===== src/rtl/seg_mon_pkg.sv =====
// Shared definitions for the seven-segment readback monitor: segment patterns,
// FSM states and the pattern-decode result type.
package seg_mon_pkg;

  localparam int CNT_WIDTH = 8;

  // Active-high segment patterns, bit0 = a ... bit6 = g
  localparam logic [6:0] SEG_HEX_0 = 7'h3F;
  localparam logic [6:0] SEG_HEX_1 = 7'h06;
  localparam logic [6:0] SEG_HEX_2 = 7'h5B;
  localparam logic [6:0] SEG_HEX_3 = 7'h4F;
  localparam logic [6:0] SEG_HEX_4 = 7'h66;
  localparam logic [6:0] SEG_HEX_5 = 7'h6D;
  localparam logic [6:0] SEG_HEX_6 = 7'h7D;
  localparam logic [6:0] SEG_HEX_7 = 7'h07;
  localparam logic [6:0] SEG_HEX_8 = 7'h7F;
  localparam logic [6:0] SEG_HEX_9 = 7'h6F;
  localparam logic [6:0] SEG_HEX_A = 7'h77;
  localparam logic [6:0] SEG_HEX_B = 7'h7C;
  localparam logic [6:0] SEG_HEX_C = 7'h39;
  localparam logic [6:0] SEG_HEX_D = 7'h5E;
  localparam logic [6:0] SEG_HEX_E = 7'h79;
  localparam logic [6:0] SEG_HEX_F = 7'h71;

  localparam logic [15:0][6:0] SEG_PATTERNS = {
    SEG_HEX_F, SEG_HEX_E, SEG_HEX_D, SEG_HEX_C,
    SEG_HEX_B, SEG_HEX_A, SEG_HEX_9, SEG_HEX_8,
    SEG_HEX_7, SEG_HEX_6, SEG_HEX_5, SEG_HEX_4,
    SEG_HEX_3, SEG_HEX_2, SEG_HEX_1, SEG_HEX_0
  };

  typedef enum logic [1:0] {
    IDLE  = 2'd0,
    TRACK = 2'd1,
    HELD  = 2'd2
  } mon_state_e;

  typedef struct packed {
    logic       legal;
    logic       blank;
    logic [3:0] value;
  } seg_decode_t;

endpackage


===== src/rtl/seg_pattern_decode.sv =====
// Combinational seven-segment pattern to hex decoder; exact match only.
// Shared with the encoder-side checker.
module seg_pattern_decode
  import seg_mon_pkg::*;
(
  input  logic [6:0]  seg_i,
  output seg_decode_t result_o
);

  always_comb begin
    result_o       = '0;
    result_o.blank = (seg_i == 7'h00);
    for (int v = 0; v < 16; v++) begin
      if (seg_i == SEG_PATTERNS[v]) begin
        result_o.legal = 1'b1;
        result_o.value = 4'(v);
      end
    end
  end

endmodule


===== src/rtl/seg_bus_monitor.sv =====
// Seven-segment bus readback monitor: synchronizes the multiplexed display bus,
// waits for each digit slot to settle and decodes it into a per-digit register file.
// Optional feature: define SEG_MON_BLANK_EN to accept the all-off pattern as a blank capture.
module seg_bus_monitor
  import seg_mon_pkg::*;
#(
  parameter int NUM_DIGITS    = 4,
  parameter int STABLE_CYCLES = 4
) (
  input  logic                    clk,
  input  logic                    rst_n,
  input  logic [6:0]              seg_n,
  input  logic [NUM_DIGITS-1:0]   an_n,
  output logic [4*NUM_DIGITS-1:0] hex_out,
  output logic [NUM_DIGITS-1:0]   digit_valid,
  output logic [NUM_DIGITS-1:0]   digit_err,
  output logic                    upd,
  output logic [2:0]              upd_idx,
  output logic                    frame_done
);

  localparam logic [CNT_WIDTH-1:0] STABLE_C = CNT_WIDTH'(STABLE_CYCLES);

`ifdef SEG_MON_BLANK_EN
  localparam bit BLANK_EN = 1'b1;
`else
  localparam bit BLANK_EN = 1'b0;
`endif

  logic [6:0]              seg_s1_q, seg_s2_q, seg_prev_q;
  logic [NUM_DIGITS-1:0]   an_s1_q, an_s2_q, an_prev_q;

  mon_state_e              state_q, state_d;
  logic [CNT_WIDTH-1:0]    cnt_q, cnt_d;

  logic [4*NUM_DIGITS-1:0] hex_q, hex_d;
  logic [NUM_DIGITS-1:0]   valid_q, valid_d;
  logic [NUM_DIGITS-1:0]   err_q, err_d;
  logic [NUM_DIGITS-1:0]   seen_q, seen_d;
  logic                    upd_q, upd_d;
  logic [2:0]              idx_q, idx_d;
  logic                    frame_q, frame_d;

  logic [NUM_DIGITS-1:0]   an_act;
  logic [NUM_DIGITS-1:0]   seen_next;
  logic                    one_hot;
  logic                    same;
  logic                    capture;
  seg_decode_t             dec;

  // Two-flop synchronizer plus one more stage holding the previous sample for change detection
  always_ff @(posedge clk or negedge rst_n) begin
    if (!rst_n) begin
      seg_s1_q   <= '1;
      seg_s2_q   <= '1;
      seg_prev_q <= '1;
      an_s1_q    <= '1;
      an_s2_q    <= '1;
      an_prev_q  <= '1;
    end else begin
      seg_s1_q   <= seg_n;
      seg_s2_q   <= seg_s1_q;
      seg_prev_q <= seg_s2_q;
      an_s1_q    <= an_n;
      an_s2_q    <= an_s1_q;
      an_prev_q  <= an_s2_q;
    end
  end

  assign an_act  = ~an_s2_q;
  assign one_hot = (an_act != '0) && ((an_act & (an_act - NUM_DIGITS'(1))) == '0);
  assign same    = (seg_s2_q == seg_prev_q) && (an_s2_q == an_prev_q);

  seg_pattern_decode u_decode (
    .seg_i    (~seg_s2_q),
    .result_o (dec)
  );

  always_ff @(posedge clk or negedge rst_n) begin
    if (!rst_n) begin
      state_q <= IDLE;
      cnt_q   <= '0;
    end else begin
      state_q <= state_d;
      cnt_q   <= cnt_d;
    end
  end

  // The first sample of a new slot counts as 1; capture fires when the run length hits STABLE_CYCLES
  always_comb begin
    state_d = state_q;
    cnt_d   = cnt_q;
    capture = 1'b0;
    unique case (state_q)
      IDLE: begin
        cnt_d = '0;
        if (one_hot) begin
          state_d = TRACK;
          cnt_d   = CNT_WIDTH'(1);
        end
      end
      TRACK: begin
        if (!one_hot) begin
          state_d = IDLE;
          cnt_d   = '0;
        end else if (!same) begin
          cnt_d = CNT_WIDTH'(1);
        end else begin
          cnt_d = cnt_q + CNT_WIDTH'(1);
          if (cnt_d == STABLE_C) begin
            capture = 1'b1;
            state_d = HELD;
          end
        end
      end
      HELD: begin
        if (!one_hot) begin
          state_d = IDLE;
          cnt_d   = '0;
        end else if (!same) begin
          state_d = TRACK;
          cnt_d   = CNT_WIDTH'(1);
        end
      end
      default: begin
        state_d = IDLE;
        cnt_d   = '0;
      end
    endcase
  end

  assign seen_next = seen_q | an_act;

  // Capture datapath: an illegal pattern keeps the old value but flags the digit
  always_comb begin
    hex_d   = hex_q;
    valid_d = valid_q;
    err_d   = err_q;
    seen_d  = seen_q;
    idx_d   = idx_q;
    upd_d   = 1'b0;
    frame_d = 1'b0;
    if (capture) begin
      upd_d = 1'b1;
      for (int i = 0; i < NUM_DIGITS; i++) begin
        if (an_act[i]) begin
          idx_d = 3'(i);
          if (BLANK_EN && dec.blank) begin
            hex_d[4*i +: 4] = 4'h0;
            valid_d[i]      = 1'b0;
            err_d[i]        = 1'b0;
          end else if (dec.legal) begin
            hex_d[4*i +: 4] = dec.value;
            valid_d[i]      = 1'b1;
            err_d[i]        = 1'b0;
          end else begin
            valid_d[i]      = 1'b0;
            err_d[i]        = 1'b1;
          end
        end
      end
      if (seen_next == '1) begin
        frame_d = 1'b1;
        seen_d  = '0;
      end else begin
        seen_d  = seen_next;
      end
    end
  end

  always_ff @(posedge clk or negedge rst_n) begin
    if (!rst_n) begin
      hex_q   <= '0;
      valid_q <= '0;
      err_q   <= '0;
      seen_q  <= '0;
      idx_q   <= '0;
      upd_q   <= 1'b0;
      frame_q <= 1'b0;
    end else begin
      hex_q   <= hex_d;
      valid_q <= valid_d;
      err_q   <= err_d;
      seen_q  <= seen_d;
      idx_q   <= idx_d;
      upd_q   <= upd_d;
      frame_q <= frame_d;
    end
  end

  assign hex_out     = hex_q;
  assign digit_valid = valid_q;
  assign digit_err   = err_q;
  assign upd         = upd_q;
  assign upd_idx     = idx_q;
  assign frame_done  = frame_q;

endmodule


===== config.mk =====
export PLATFORM = asap7
export DESIGN_NAME = seg_bus_monitor
export DESIGN_NICKNAME = d
export VERILOG_FILES = /design/src/rtl/seg_mon_pkg.sv /design/src/rtl/seg_pattern_decode.sv /design/src/rtl/seg_bus_monitor.sv
export SDC_FILE = /design/constraint.sdc
export NUM_CORES = 1
export LEC_CHECK = 0
export ABC_AREA = 1
export ABC_CLOCK_PERIOD_IN_PS = 434
export BUFFER_PORTS_ARGS = -buffer_cell BUFx4_ASAP7_75t_R
export CELL_PAD_IN_SITES_DETAIL_PLACEMENT = 0
export CELL_PAD_IN_SITES_GLOBAL_PLACEMENT = 1
export CORE_UTILIZATION = 49
export CORNER = TC
export DETAILED_ROUTE_END_ITERATION = 6
export PLACE_DENSITY = 0.87
export SETUP_SLACK_MARGIN = 15.0
export SLEW_MARGIN = 10
export SYNTH_ARGS = -nofsm -noshare
export SYNTH_HDL_FRONTEND = slang
export SYNTH_SLANG_ARGS = --single-unit
export TNS_END_PERCENT = 10

===== constraint.sdc =====
# times in ps, capacitances in fF
create_clock -name clk -period 434 [get_ports clk]
set_input_delay 43.4 -clock clk [delete_from_list [all_inputs] [get_ports clk]]
set_output_delay 43.4 -clock clk [all_outputs]
set_load 5 [all_outputs]

Word level (Yosys, flattened, before mapping)
Index checks and enable logic that the tools add are counted.
{ "word_totals": {"reg_bits": 76, "input_bits": 13, "out_inout_bits": 29, "word_cells": 129} }
{ "classes": {"n_addsub": 2, "eq_ne": 26, "n_mux": 58, "n_bitwise": 4, "reduce_logical": 15} }
{ "ops": {"columns": ["operator", "count"], "rows": [
  ["$eq A7 B7 Y1 const B", 12],
  ["$mux W4", 9],
  ["$mux W8", 4],
  ["$mux W1", 27],
  ["$mux W3", 8],
  ["$pmux W8 S3", 1],
  ["$mux W2", 8],
  ["$eq A7 B3 Y1 const B", 2],
  ["$eq A7 B6 Y1 const B", 2],
  ["$reduce_and A3 Y1", 4],
  ["$reduce_and A2 Y1", 5],
  ["$ne A3 B3 Y1 const B", 3],
  ["$add A8 B1 Y8 const B", 1],
  ["$eq A8 B3 Y1 const B", 1],
  ["$eq A7 B7 Y1", 1],
  ["$not A7 Y7", 1],
  ["$pmux W2 S3", 1],
  ["$and A4 B4 Y4", 1],
  ["$eq A4 B4 Y1", 1],
  ["$eq A4 B4 Y1 const B", 1],
  ["$logic_not A4 Y1", 1],
  ["$not A4 Y4", 1],
  ["$or A4 B4 Y4", 1],
  ["$reduce_and A4 Y1", 1],
  ["7 further kinds", 8]
]} }

Logic depth before layout (Yosys ltp)
Gate-level depths: netlist of the first run.
{ "logic_depth": {"word_depth": 19, "mapped_depth": 11, "mapped_depth_nobuf": 10} }

Hierarchy
From an unflattened synthesis of the first run, not the netlist that was laid out.
{ "hier_totals": {"cells_unflattened": 386, "area_unflattened_um2": 60.070} }
{ "by_module_without_submodules": {"columns": ["mod", "n_inst", "cells_each", "area_per_inst_um2", "seq_area_each_um2"], "rows": [
  ["seg_bus_monitor", 1, 307, 51.642, 28.431],
  ["seg_pattern_decode", 1, 79, 8.427, 0.000]
]} }

Least setup slack after synthesis of the first run
OpenSTA, ideal clock, no wires.
{ "synth_path": {"kind": "reg2reg", "start": "register seg_s2_q[4]", "end": "register hex_q[10], in the netlist hex_out[10]", "arrival_ps": 299.8, "required_time_ps": 407.1, "slack_ps": 107.3, "stages_incl_launch_ff": 11, "path_buffers": 0, "cell_sequence": "DFFASRHQNx1 > XNOR2x2 > NAND2x1 > NOR2x1 > NAND2x1 > NOR3x1 > NAND2x1 > NOR2x2 > NAND3x2 > NOR2x1 > OAI21x1"} }
{ "synth_between": {"elab_chain_len": 19} }
{ "synth_rtl": {"columns": ["element", "line_no", "rtl"], "rows": [
  ["start: declaration", "seg_bus_monitor.sv:30", "logic [6:0] seg_s1_q, seg_s2_q, seg_prev_q;"],
  ["start signal: assignment", "seg_bus_monitor.sv:62", "seg_s2_q <= seg_s1_q;"],
  ["$not A7 Y7", "seg_bus_monitor.sv:75", ".seg_i (~seg_s2_q),"],
  ["$eq A7 B6 Y1", "seg_pattern_decode.sv:14", "if (seg_i == SEG_PATTERNS[v]) begin"],
  ["$mux W1 (16 in a row)", "seg_pattern_decode.sv:14", null],
  ["$reduce_and A3 Y1 (no line)", null, null],
  ["end signal: assignment", "seg_bus_monitor.sv:173", "hex_q <= '0;"],
  ["end signal: assignment", "seg_bus_monitor.sv:181", "hex_q <= hex_d;"],
  ["end: declaration", "seg_bus_monitor.sv:36", "logic [4*NUM_DIGITS-1:0] hex_q, hex_d;"]
]} }
Several ways; a longest one is shown, not always the timed one.
A chain may end at the register's enable or synchronous reset.

Final worst setup path of the first run
{ "layout_path": {"start": "register an_s2_q[1]", "end": "register valid_q[2], in the netlist digit_valid[2]"} }
{ "layout_between": {"elab_chain_len": 8} }
{ "layout_rtl": {"columns": ["element", "line_no", "rtl"], "rows": [
  ["start: declaration", "seg_bus_monitor.sv:31", "logic [NUM_DIGITS-1:0] an_s1_q, an_s2_q, an_prev_q;"],
  ["start signal: assignment", "seg_bus_monitor.sv:65", "an_s2_q <= an_s1_q;"],
  ["$not A4 Y4", "seg_bus_monitor.sv:70", "assign an_act = ~an_s2_q;"],
  ["$sub A4 B1 Y4", "seg_bus_monitor.sv:71", "assign one_hot = (an_act != '0) && ((an_act & (an_act - NUM_DIGITS'(1))) == '0);"],
  ["$and A4 B4 Y4", "seg_bus_monitor.sv:71", null],
  ["$logic_not A4 Y1", "seg_bus_monitor.sv:71", null],
  ["$logic_and A1 B1 Y1", "seg_bus_monitor.sv:71", null],
  ["$mux W1 (*)", "seg_bus_monitor.sv:103", "if (!one_hot) begin"],
  ["$mux W1 (*)", "seg_bus_monitor.sv:94", "unique case (state_q)"],
  ["$reduce_and A2 Y1 (no line) (*)", null, null],
  ["end signal: assignment", "seg_bus_monitor.sv:182", "valid_q <= valid_d;"],
  ["end: declaration", "seg_bus_monitor.sv:37", "logic [NUM_DIGITS-1:0] valid_q, valid_d;"]
]} }
Every way passes the cells marked *; elsewhere a longest branch is shown, timed or not.

==> flow_summary.toml, run 1 <==
[outcome]
status = "finished, violations left"
violations = "hold timing"

[sta]
maxSlewHeadroom = 0.1355
setup_ws_ps = 62.86
fin_crit_ps = 371.1
drv_slew = 0
fin_skew_ps = 4.452
finalHoldViolCount = 2
fmax_mhz = 2694
rsz0062_at_grt = "false"
tns_ps = 0
fin_crit_sh = 0.8552
worst_slew_pin_slew_ps = 276.6
hold_ws_ps = -1.291
setup_viol = 0

[critical_path]
path_max_fanout = 11
reg2reg_from = "an_s2_q[1]"
worstReg2RegEnd = "digit_valid[2]"
r2r_setup_slack_ps = 63
cp-end-kind = "register"
critPathRequiredTime_ps = 490
critPathKind = "reg -> reg"
reg2reg_depth = 9
crit_arrival_ps = 427
start_kind = "register"

[clock_tree]
htreeDepth = 3
clk_latency_ps = 63
cts_setup_buffers = 0
cts_tree = "done"
postCtsHoldBufs = 11
cts.sinks = 75
clk_pin_slew_ps = 24
cts-root-buf = "BUFx4"
ctsResizeCount = 0
clockBufferDepth = 2
cts_inserted_buffers = 9

[floorplan]
die-area_um2 = 163.5
initial_utilization = 0.5039
dieHeight_um = 12.79
rows = 39
io_pins = 42
die_w_um = 12.79
core-area_um2 = 113.2

[synthesis]
yosys_most_used_dff = "DFFASRHQNx1"
ys_ff_latch = 75
synth_warnings = 1
synth_area_leaders = "DFFASRHQNx1 50%, NAND2x1 5.2%, NAND3x1 5.1%"
netlist_area_um2 = 57.02
syn_inst = 358
synth_commonest_cells = "75 x DFFASRHQNx1, 60 x INVx1, 34 x NAND2x1, 26 x NOR2x1, 24 x OAI21x1"
synth_top_area_frac = 0.4986
yosysMostFrequentCell = "DFFASRHQNx1"
yosysSeqAreaShare = 0.4986
avgSynthCellArea_um2 = 0.1593
async_flop_share = 1.000
synth_top_cell_by_area = "DFFASRHQNx1"
synthDistinctLibCells = 38

[pwr]
total_power_mw = 0.3496
p_per_area_nw_per_um2 = 5068
p_leak_nw = 49.01
peakVddDrop_mv = 2.596

[placement]
dp_hpwl_um = 681.7
gp_congestion = 0.5164
io_buffers = 40
place_area_um2 = 65.58
post-place-ws_ps = 66.19

[finish]
antennaDiodeCount = 0
area_delta_synth_final_pct = 20.97
fin_util = 0.6096
final_nets = 510
drive_above_1_share = 0.2789
final_area_um2 = 68.98

[grt]
grt_max_degree = 76
grt_pass1_vias = 3233
grt_use_m4 = 0.01919
m3_usage = 0.1500
m2_usage = 0.1566
overflow = 0
grt_pass1_wl_um = 1502
top_usage_layer = "M2"
track_usage = 0.07162

[detailed_routing]
wire_per_inst_um = 1.541
antenna_left = 0
routed_wirelength_um = 894
remaining_drc_errors = 0
vias_per_cell = 5.940
drt-pass1-iter-count = 3
drtIter0Drc = 86
via_count = 3445

[min_path]
min_path_type = "in -> async"

[run]
max-cap-violations = 0
sequential cells by signal (all words and copies together) (netlist names):
signal,count
an_s2_q,4
seen_q,4
seg_s2_q,7
digit_valid,4
an_s1_q,4
upd_idx,2
digit_err,4
frame_done,1
hex_out,16
seg_prev_q,7
seg_s1_q,7
cnt_q,8
an_prev_q,4
state_q,2
upd,1
routing by layer:
layer	wire, um	vias up
M7	0	-
M6	0	0
M5	27	0
M4	63	43
M3	474	149
M2	329	1934
M1	-	1319
placed cells by master, fill, tap and decap left out, types with 2 or more instances in the layout:
cell,instances
AND3x1,15
INVx3,5
DFFASRHQNx1,75
AOI211x1,3
OA21x2,6
NOR3x1,3
AOI21x1,9
XOR2x2,8
NAND3x2,6
XNOR2x2,9
INVx2,7
BUFx4,49
NOR2x2,6
OAI21x1,24
AO32x1,2
AO21x1,5
OAI22x1,2
NOR2x1,26
TIEHIx1,75
BUFx8,3
AND4x1,5
NAND3x1,18
AND2x2,11
OR3x1,3
BUFx2,21
NAND2x1,34
INVx1,60
report_power, final:
part | internal [mW] | switching [mW] | total [mW] | leakage [nW]
Combinational | 0.0222 | 0.0340 | 0.0563 | 34.8
Sequential | 0.142 | 0.00766 | 0.150 | 11.9
Clock | 0.0726 | 0.0711 | 0.144 | 2.33
Total | 0.237 | 0.113 | 0.350 | 49.0
critical path, cell delays in order (launching register included):
cell and delay (ps):
DFFASRHQNx1 94, INVx2 31, NAND2x1 20, NOR2x1 12, AO22x2 34, AND3x4 41, NAND3x2 47, NOR2x2 39
NAND2x1 23, OAI21x1 14
worst max path at each step:
| stage | end | from | cells past startpoint |
|---|---|---|---|
| detailed placement | seen_q[3] | an_s2_q[1] | 9 |
| floorplan | hex_out[10] | seg_s2_q[4] | 10 |
| finish | digit_valid[2] | an_s2_q[1] | 9 |
| CTS | digit_valid[2] | an_s2_q[1] | 9 |
| global placement | seen_q[2] | an_s2_q[1] | 9 |
| global route | digit_valid[2] | an_s2_q[1] | 9 |
cells by family (layout without fill, tap and decap cells):
family          count (synthesis)  count (layout)  share of synthesized area
simple gates                  131             131                     0.2608
other cells                     2              76                   0.001534
compound gates                 55              55                     0.1138
buf+inv                        78             148                    0.07747
flops                          75              75                     0.4986
xor+xnor                       17              17                    0.04781
per-stage QoR:
| stage | hold WS [ps] | instances |
|---|---|---|
| final | -1.291 | 580 |
| after global routing | 0.1127 | 580 |
| after CTS | 0.6803 | 570 |
| after detailed placement | 47.45 | 543 |
| after global placement | 46.72 | 543 |
| after floorplan | 16.73 | 432 |
cell type report:
class | instances | area, um2
fill | 601 | 44.18
sequential | 75 | 28.43
multi-input combinational | 203 | 24.09
timing repair buffer | 62 | 5.701
tie | 76 | 3.324
inverter | 70 | 3.295
tap | 78 | 2.274
clock buffer | 13 | 1.648
clock inverter | 3 | 0.2187
No activity file was read; power rests on OpenSTA's default activity.
==> run 2: changes to the inputs <==
Settings changed: ABC_CLOCK_PERIOD_IN_PS 434 to 460, CORE_UTILIZATION 49 to 45, PLACE_DENSITY 0.87 to 0.82.
Clock period 434 ps to 460 ps, I/O delays scaled along.
==> run 2 against run 1 <==
Net effect:
- the run now ends clean
- largest power group unchanged
- combinational power decreased by 9.2%
- sequential share of layout area up 0.48 points
- clock power down 13%
- largest cell class unchanged
- critical path depth did not move
- worst hold slack improved by 6.3 ps
- register-to-register slack improved by 24 ps
- wire length fell by 1.8%
- flip-flop and latch count is the same
- fmax fell by 0.67%
- via count decreased by 1.6%
- critical path type unchanged
- clock skew down 0.56 ps
==> flow_summary.toml, run 2 (synthesized netlist as in run 1, its figures left out) <==
[floorplan]
dieHeight_um = 13.26
core-area_um2 = 123.7
io_pins = 42
rows = 41
die_w_um = 13.26
die-area_um2 = 175.7
initial_utilization = 0.4608

[clock_tree]
cts-root-buf = "BUFx4"
clk_pin_slew_ps = 23
clockBufferDepth = 2
ctsResizeCount = 0
clk_latency_ps = 63
cts.sinks = 75
cts_inserted_buffers = 9
cts_tree = "done"
htreeDepth = 3

[grt]
grt_max_degree = 76
grt_pass1_vias = 3343
grt_pass1_wl_um = 1530
overflow = 0
track_usage = 0.06684

[placement]
io_buffers = 40
dp_hpwl_um = 676.2
gp_congestion = 0.5295

[sta]
tns_ps = 0
fmax_mhz = 2676
drv_slew = 0
fin_crit_sh = 0.8123
setup_viol = 0
finalHoldViolCount = 0
fin_skew_ps = 3.888
maxSlewHeadroom = 0.2953
rsz0062_at_grt = "false"
fin_crit_ps = 373.6
worst_slew_pin_slew_ps = 225.5

[detailed_routing]
via_count = 3389
vias_per_cell = 5.904
drt-pass1-iter-count = 2
antenna_left = 0
wire_per_inst_um = 1.530
routed_wirelength_um = 878
remaining_drc_errors = 0
drtIter0Drc = 91

[pwr]
p_leak_nw = 47.94
combPwrFrac = 0.161
peakVddDrop_mv = 2.841
intPower_mw = 0.2123
seqPwrFrac = 0.446
p_per_area_nw_per_um2 = 4650
power.switching_mw = 0.1047
p_sw_frac = 0.3302
p_clk_frac = 0.393

[critical_path]
slowest_delay_ps = 84
cp.buffers_inverters = 1
cp-end-kind = "register"
start_kind = "register"
path_max_fanout = 17
path_delay_family = "simple AND/OR/NAND/NOR gates"
critPathRequiredTime_ps = 505
critPathKind = "reg -> reg"
crit_arrival_ps = 418
slowest_stage = "DFFASRHQNx1"
crit_chain = "AND2x2 -> AND3x1 -> AND2x2 -> OR3x1 -> NOR2x1 -> NAND2x2 -> INVx6 -> NOR2x1 -> AOI21x1"

[finish]
fin_util = 0.5510
drive_above_1_share = 0.2642
nFillCells = 662
multi_input_area_um2 = 24.09
final_nets = 500
area_delta_synth_final_pct = 19.56
seq_area_um2 = 28.43
antennaDiodeCount = 0
layout_common_cells = "75 x DFFASRHQNx1, 75 x TIEHIx1, 60 x INVx1"
largest_reg_flops = 16

[run]
max-cap-violations = 0

[min_path]
min_path_type = "in -> reg"

[outcome]
status = "finished clean"
run 2: cell count changes in the layout (fill, tap and decap cells not counted), sizes merged:
cell,delta
BUF,-10
run 2: cell type report:
class / instances / share of cell area
tap: 82 / 0.03507
inverter: 70 / 0.04833
tie: 76 / 0.04876
timing repair buffer: 52 / 0.07271
sequential: 75 / 0.4170
clock inverter: 3 / 0.003636
multi-input combinational: 203 / 0.3533
clock buffer: 13 / 0.02117
run 2: what timing repair did:
action                                  CTS  global route
hold buffers                             11             1
endpoints found under the hold margin    11             1
endpoints found under the setup margin    0             0
setup buffers                             0             0
run 2: routing by layer:
layer | vias to the layer above | GRT usage | routed length [um]
M1 | 1298 | - | -
M2 | 1917 | 0.1469 | 339
M3 | 133 | 0.1384 | 463
M4 | 41 | 0.02091 | 50
M5 | 0 | 0.02191 | 25
M6 | 0 | 0 | 0
M7 | - | 0 | 0
run 2: final timing paths:
path / slack [ps] / cells after the start / from / to
setup / recovery: 86 / 9 / seg_s2_q[1] / digit_err[2]
hold reg to reg: 42 / 1 / an_s1_q[2] / an_s2_q[2]
hold / removal: 5 / 2 / seg_n[6] / seg_s1_q[6]
setup reg to reg: 86 / 9 / seg_s2_q[1] / digit_err[2]
min in group asynchronous: 10 / 1 / rst_n / hex_out[2]
max in group asynchronous: 335 / 1 / rst_n / an_s1_q[3]
run 2: worst reg2reg max path, stage by stage, from the launching register on:
cell and delay [ps]:
DFFASRHQNx1 84, AND2x2 39, AND3x1 22, AND2x2 26, OR3x1 33, NOR2x1 20, NAND2x2 44, INVx6 41
NOR2x1 31, AOI21x1 17
run 2: power by group through the flow:
stage | sequential (mW) | clock [mW] | combinational (mW)
floorplan | 0.143 | 0 | 0.0449
global placement | 0.145 | 0 | 0.0490
detailed placement | 0.145 | 0 | 0.0495
CTS | 0.141 | 0.127 | 0.0511
global route | 0.142 | 0.134 | 0.0541
finish | 0.141 | 0.125 | 0.0511
run 2: metrics by stage:
| stage | std cells | hold slack, ps | area (um2) | setup WS (ps) | power, mW |
|---|---|---|---|---|---|
| final | 574 | 4.971 | 68.18 | 86.36 | 0.3170 |
| after global routing | 574 | 1.170 | 68.18 | 70.03 | 0.3297 |
| after CTS | 573 | 3.431 | 68.10 | 87.54 | 0.3196 |
| after detailed placement | 546 | 47.64 | 65.61 | 85.33 | 0.1948 |
| after global placement | 546 | 46.89 | 65.61 | 93.45 | 0.1941 |
| after floorplan | 432 | 19.33 | 60.26 | 133.3 | 0.1880 |
==> run 3: changes to the inputs <==
Settings changed: ABC_AREA 1 to 0, ABC_CLOCK_PERIOD_IN_PS 460 to 340, CORE_UTILIZATION 45 to 44, PLACE_DENSITY 0.82 to 0.84.
Clock period 460 ps to 340 ps, I/O delays scaled along.
==> run 3 against run 2 <==
Net effect:
- non-clock buffer count grew 53
- die area fell by 3.2%
- count of clock-buffer cells in the layout shrank 2
- combinational power up 5.7%
- synthesized cell count fell by 7.3%
- via count rose by 11%
- first-iteration DRC count is 18% higher
- register-to-register slack worse by 81 ps
- the flow now finishes with violations (hold timing)
- power is 26% higher
- clock skew barely moved
- worst hold slack worse by 7.8 ps
==> flow_summary.toml, run 3 <==
[detailed_routing]
drtIter0Drc = 107
antenna_left = 0
remaining_drc_errors = 0
drt-pass1-iter-count = 3
routed_wirelength_um = 1006
vias_per_cell = 6.359
via_count = 3752
wire_per_inst_um = 1.705

[clock_tree]
htreeDepth = 3
cts.sinks = 75
cts_tree = "done"
clk_latency_ps = 64
cts_inserted_buffers = 9
clockBufferDepth = 2
cts-root-buf = "BUFx4"
clk_pin_slew_ps = 25

[grt]
grt_max_degree = 76
track_usage = 0.07677
m2_usage = 0.1755
m3_usage = 0.1524
overflow = 0
grt_pass1_wl_um = 1665
grt_use_m4 = 0.02190
top_usage_layer = "M2"
grt_pass1_vias = 3489

[critical_path]
crit_chain = "OR5x1 -> OR3x2 -> XOR2x2 -> OR5x1 -> OR5x1 -> OA21x2"
critPathRequiredTime_ps = 400
cp-end-kind = "register"
critPathKind = "reg -> reg"
crit_top_cell = "OR5x1"
start_kind = "register"
crit_arrival_ps = 394
path_max_fanout = 6
cp.buffers_inverters = 0
slowest_delay_ps = 74
slowest_stage = "DFFASRHQNx1"
path_delay_family = "simple AND/OR/NAND/NOR gates"

[synthesis]
syn_inst = 332
ys_ff_latch = 75
synth_area_leaders = "DFFASRHQNx1 53%, INVx1 4.3%, AOI21x1 3.9%"
yosysMostFrequentCell = "DFFASRHQNx1"
yosys_most_used_dff = "DFFASRHQNx1"
netlist_area_um2 = 53.64
avgSynthCellArea_um2 = 0.1616
synth_top_cell_by_area = "DFFASRHQNx1"
async_flop_share = 1.000
yosysSeqAreaShare = 0.5300
synth_commonest_cells = "75 x DFFASRHQNx1, 53 x INVx1, 18 x AOI21x1, 16 x AO21x1"
synthDistinctLibCells = 38
synth_warnings = 1
synth_top_area_frac = 0.5300

[sta]
drv_slew = 0
fin_skew_ps = 3.854
rsz0062_at_grt = "true"
setup_ws_ps = 5.700
fin_crit_sh = 0.9832
setup_viol = 0
maxSlewHeadroom = 0.3266
finalHoldViolCount = 4
fin_crit_ps = 334.3
hold_ws_ps = -2.839
fmax_mhz = 2991
worst_slew_pin_slew_ps = 215.5

[floorplan]
io_pins = 42
die-area_um2 = 170.1
dieHeight_um = 13.04
rows = 40
initial_utilization = 0.4531
die_w_um = 13.04
core-area_um2 = 118.4

[outcome]
violations = "hold timing"
status = "finished, violations left"

[pwr]
combPwrFrac = 0.135
p_per_area_nw_per_um2 = 5709
peakVddDrop_mv = 3.779
p_leak_nw = 55.30
seqPwrFrac = 0.449
p_clk_frac = 0.416
p_sw_frac = 0.3311
intPower_mw = 0.2674
power.switching_mw = 0.1324

[run]
max-cap-violations = 0

[placement]
dp_hpwl_um = 719.9
post-place-ws_ps = -4.075
gp_congestion = 0.5574
io_buffers = 40

[min_path]
min_path_type = "in -> async"

[finish]
layout_common_cells = "75 x DFFASRHQNx1, 75 x TIEHIx1, 53 x INVx1"
nFillCells = 590
largest_reg_flops = 16
final_nets = 518
drive_above_1_share = 0.3569
antennaDiodeCount = 0
area_delta_synth_final_pct = 30.58
## run 3: changes by cell type after synthesis, moves of 8 or more
cell      previous run  this run
AO21x1               5        16
OR4x1                0        12
BUFx2                1        14
OA21x2               6        14
NAND3x1             18         3
NAND2x1             34         7
OAI21x1             24         6
NOR2x1              26         4
AOI21x1              9        18
AOI211x1             3        11
## run 3: worst reg2reg max path, stage by stage (launching register included)
cell         delay (ps)
DFFASRHQNx1          74
OR5x1                55
OR3x2                45
XOR2x2               29
OR5x1                61
OR5x1                47
OA21x2               19
## run 3: metal layers
| layer | vias to the layer above | wire length (um) |
|---|---|---|
| M1 | 1425 | - |
| M2 | 2078 | 369 |
| M3 | 217 | 522 |
| M4 | 32 | 87 |
| M5 | 0 | 27 |
| M6 | 0 | 0 |
| M7 | - | 0 |
## run 3: metrics by stage
step           instance area, um2  instances    util  total power, mW  setup TNS [ps]
6_report                    70.04        590  0.5916           0.3999               0
5_1_grt                     70.04        590  0.5916           0.4121          -13.43
4_1_cts                     68.77        585  0.5809           0.3993               0
3_5_place_dp                65.07        544  0.5496           0.2320          -40.31
3_3_place_gp                65.07        544  0.5496           0.2316               0
2_1_floorplan               56.88        406       -           0.2166          -31.19
## run 3: power by group through the flow
| stage | Combinational (mW) | Clock [mW] | Sequential [mW] |
|---|---|---|---|
| floorplan | 0.0335 | 0 | 0.183 |
| global route | 0.0568 | 0.175 | 0.180 |
| detailed placement | 0.0470 | 0 | 0.185 |
| global placement | 0.0466 | 0 | 0.185 |
| finish | 0.0540 | 0.166 | 0.180 |
| CTS | 0.0516 | 0.168 | 0.180 |
## run 3: final cells by class
| class | instances | area (um2) | area share |
|---|---|---|---|
| Clock inverter | 5 | 0.4374 | 0.006245 |
| Sequential cell | 75 | 28.43 | 0.4059 |
| Tie cell | 76 | 3.324 | 0.04746 |
| Timing Repair Buffer | 105 | 9.594 | 0.1370 |
| Inverter | 56 | 2.493 | 0.03560 |
| Multi-Input combinational cell | 182 | 22.23 | 0.3174 |
| Tap cell | 80 | 2.333 | 0.03331 |
| Clock buffer | 11 | 1.196 | 0.01707 |
## run 3: cell families after synthesis
| logic type | count (synthesis) | synth area share |
|---|---|---|
| buffers and inverters | 74 | 0.07312 |
| AOI/OAI and AO/OA | 85 | 0.1938 |
| other | 2 | 0.001631 |
| and+or+nand+nor | 82 | 0.1596 |
| DFF | 75 | 0.5300 |
| xor gates and xnor gates | 14 | 0.04186 |
## run 3: path summary, 6_finish.rpt
check,start,slack [ps],cells past startpoint,to
worst min-delay path,rst_n,-3,1,hex_out[12]
min in group clk,an_n[2],9,3,an_s1_q[2]
worst min register to register,an_s1_q[1],42,1,an_s2_q[1]
worst max register to register,cnt_q[4],6,6,hex_out[13]
worst max-delay path,cnt_q[4],6,6,hex_out[13]
max in group asynchronous,rst_n,236,1,an_prev_q[1]
## run 3: what timing repair did
item	CTS	global route
cloned	1	0
setup buffers	2	5
pin swaps	6	20
endpoints found under the setup margin	31	40
hold buffers	22	0
endpoints found under the hold margin	11	0
resized for setup	1	14
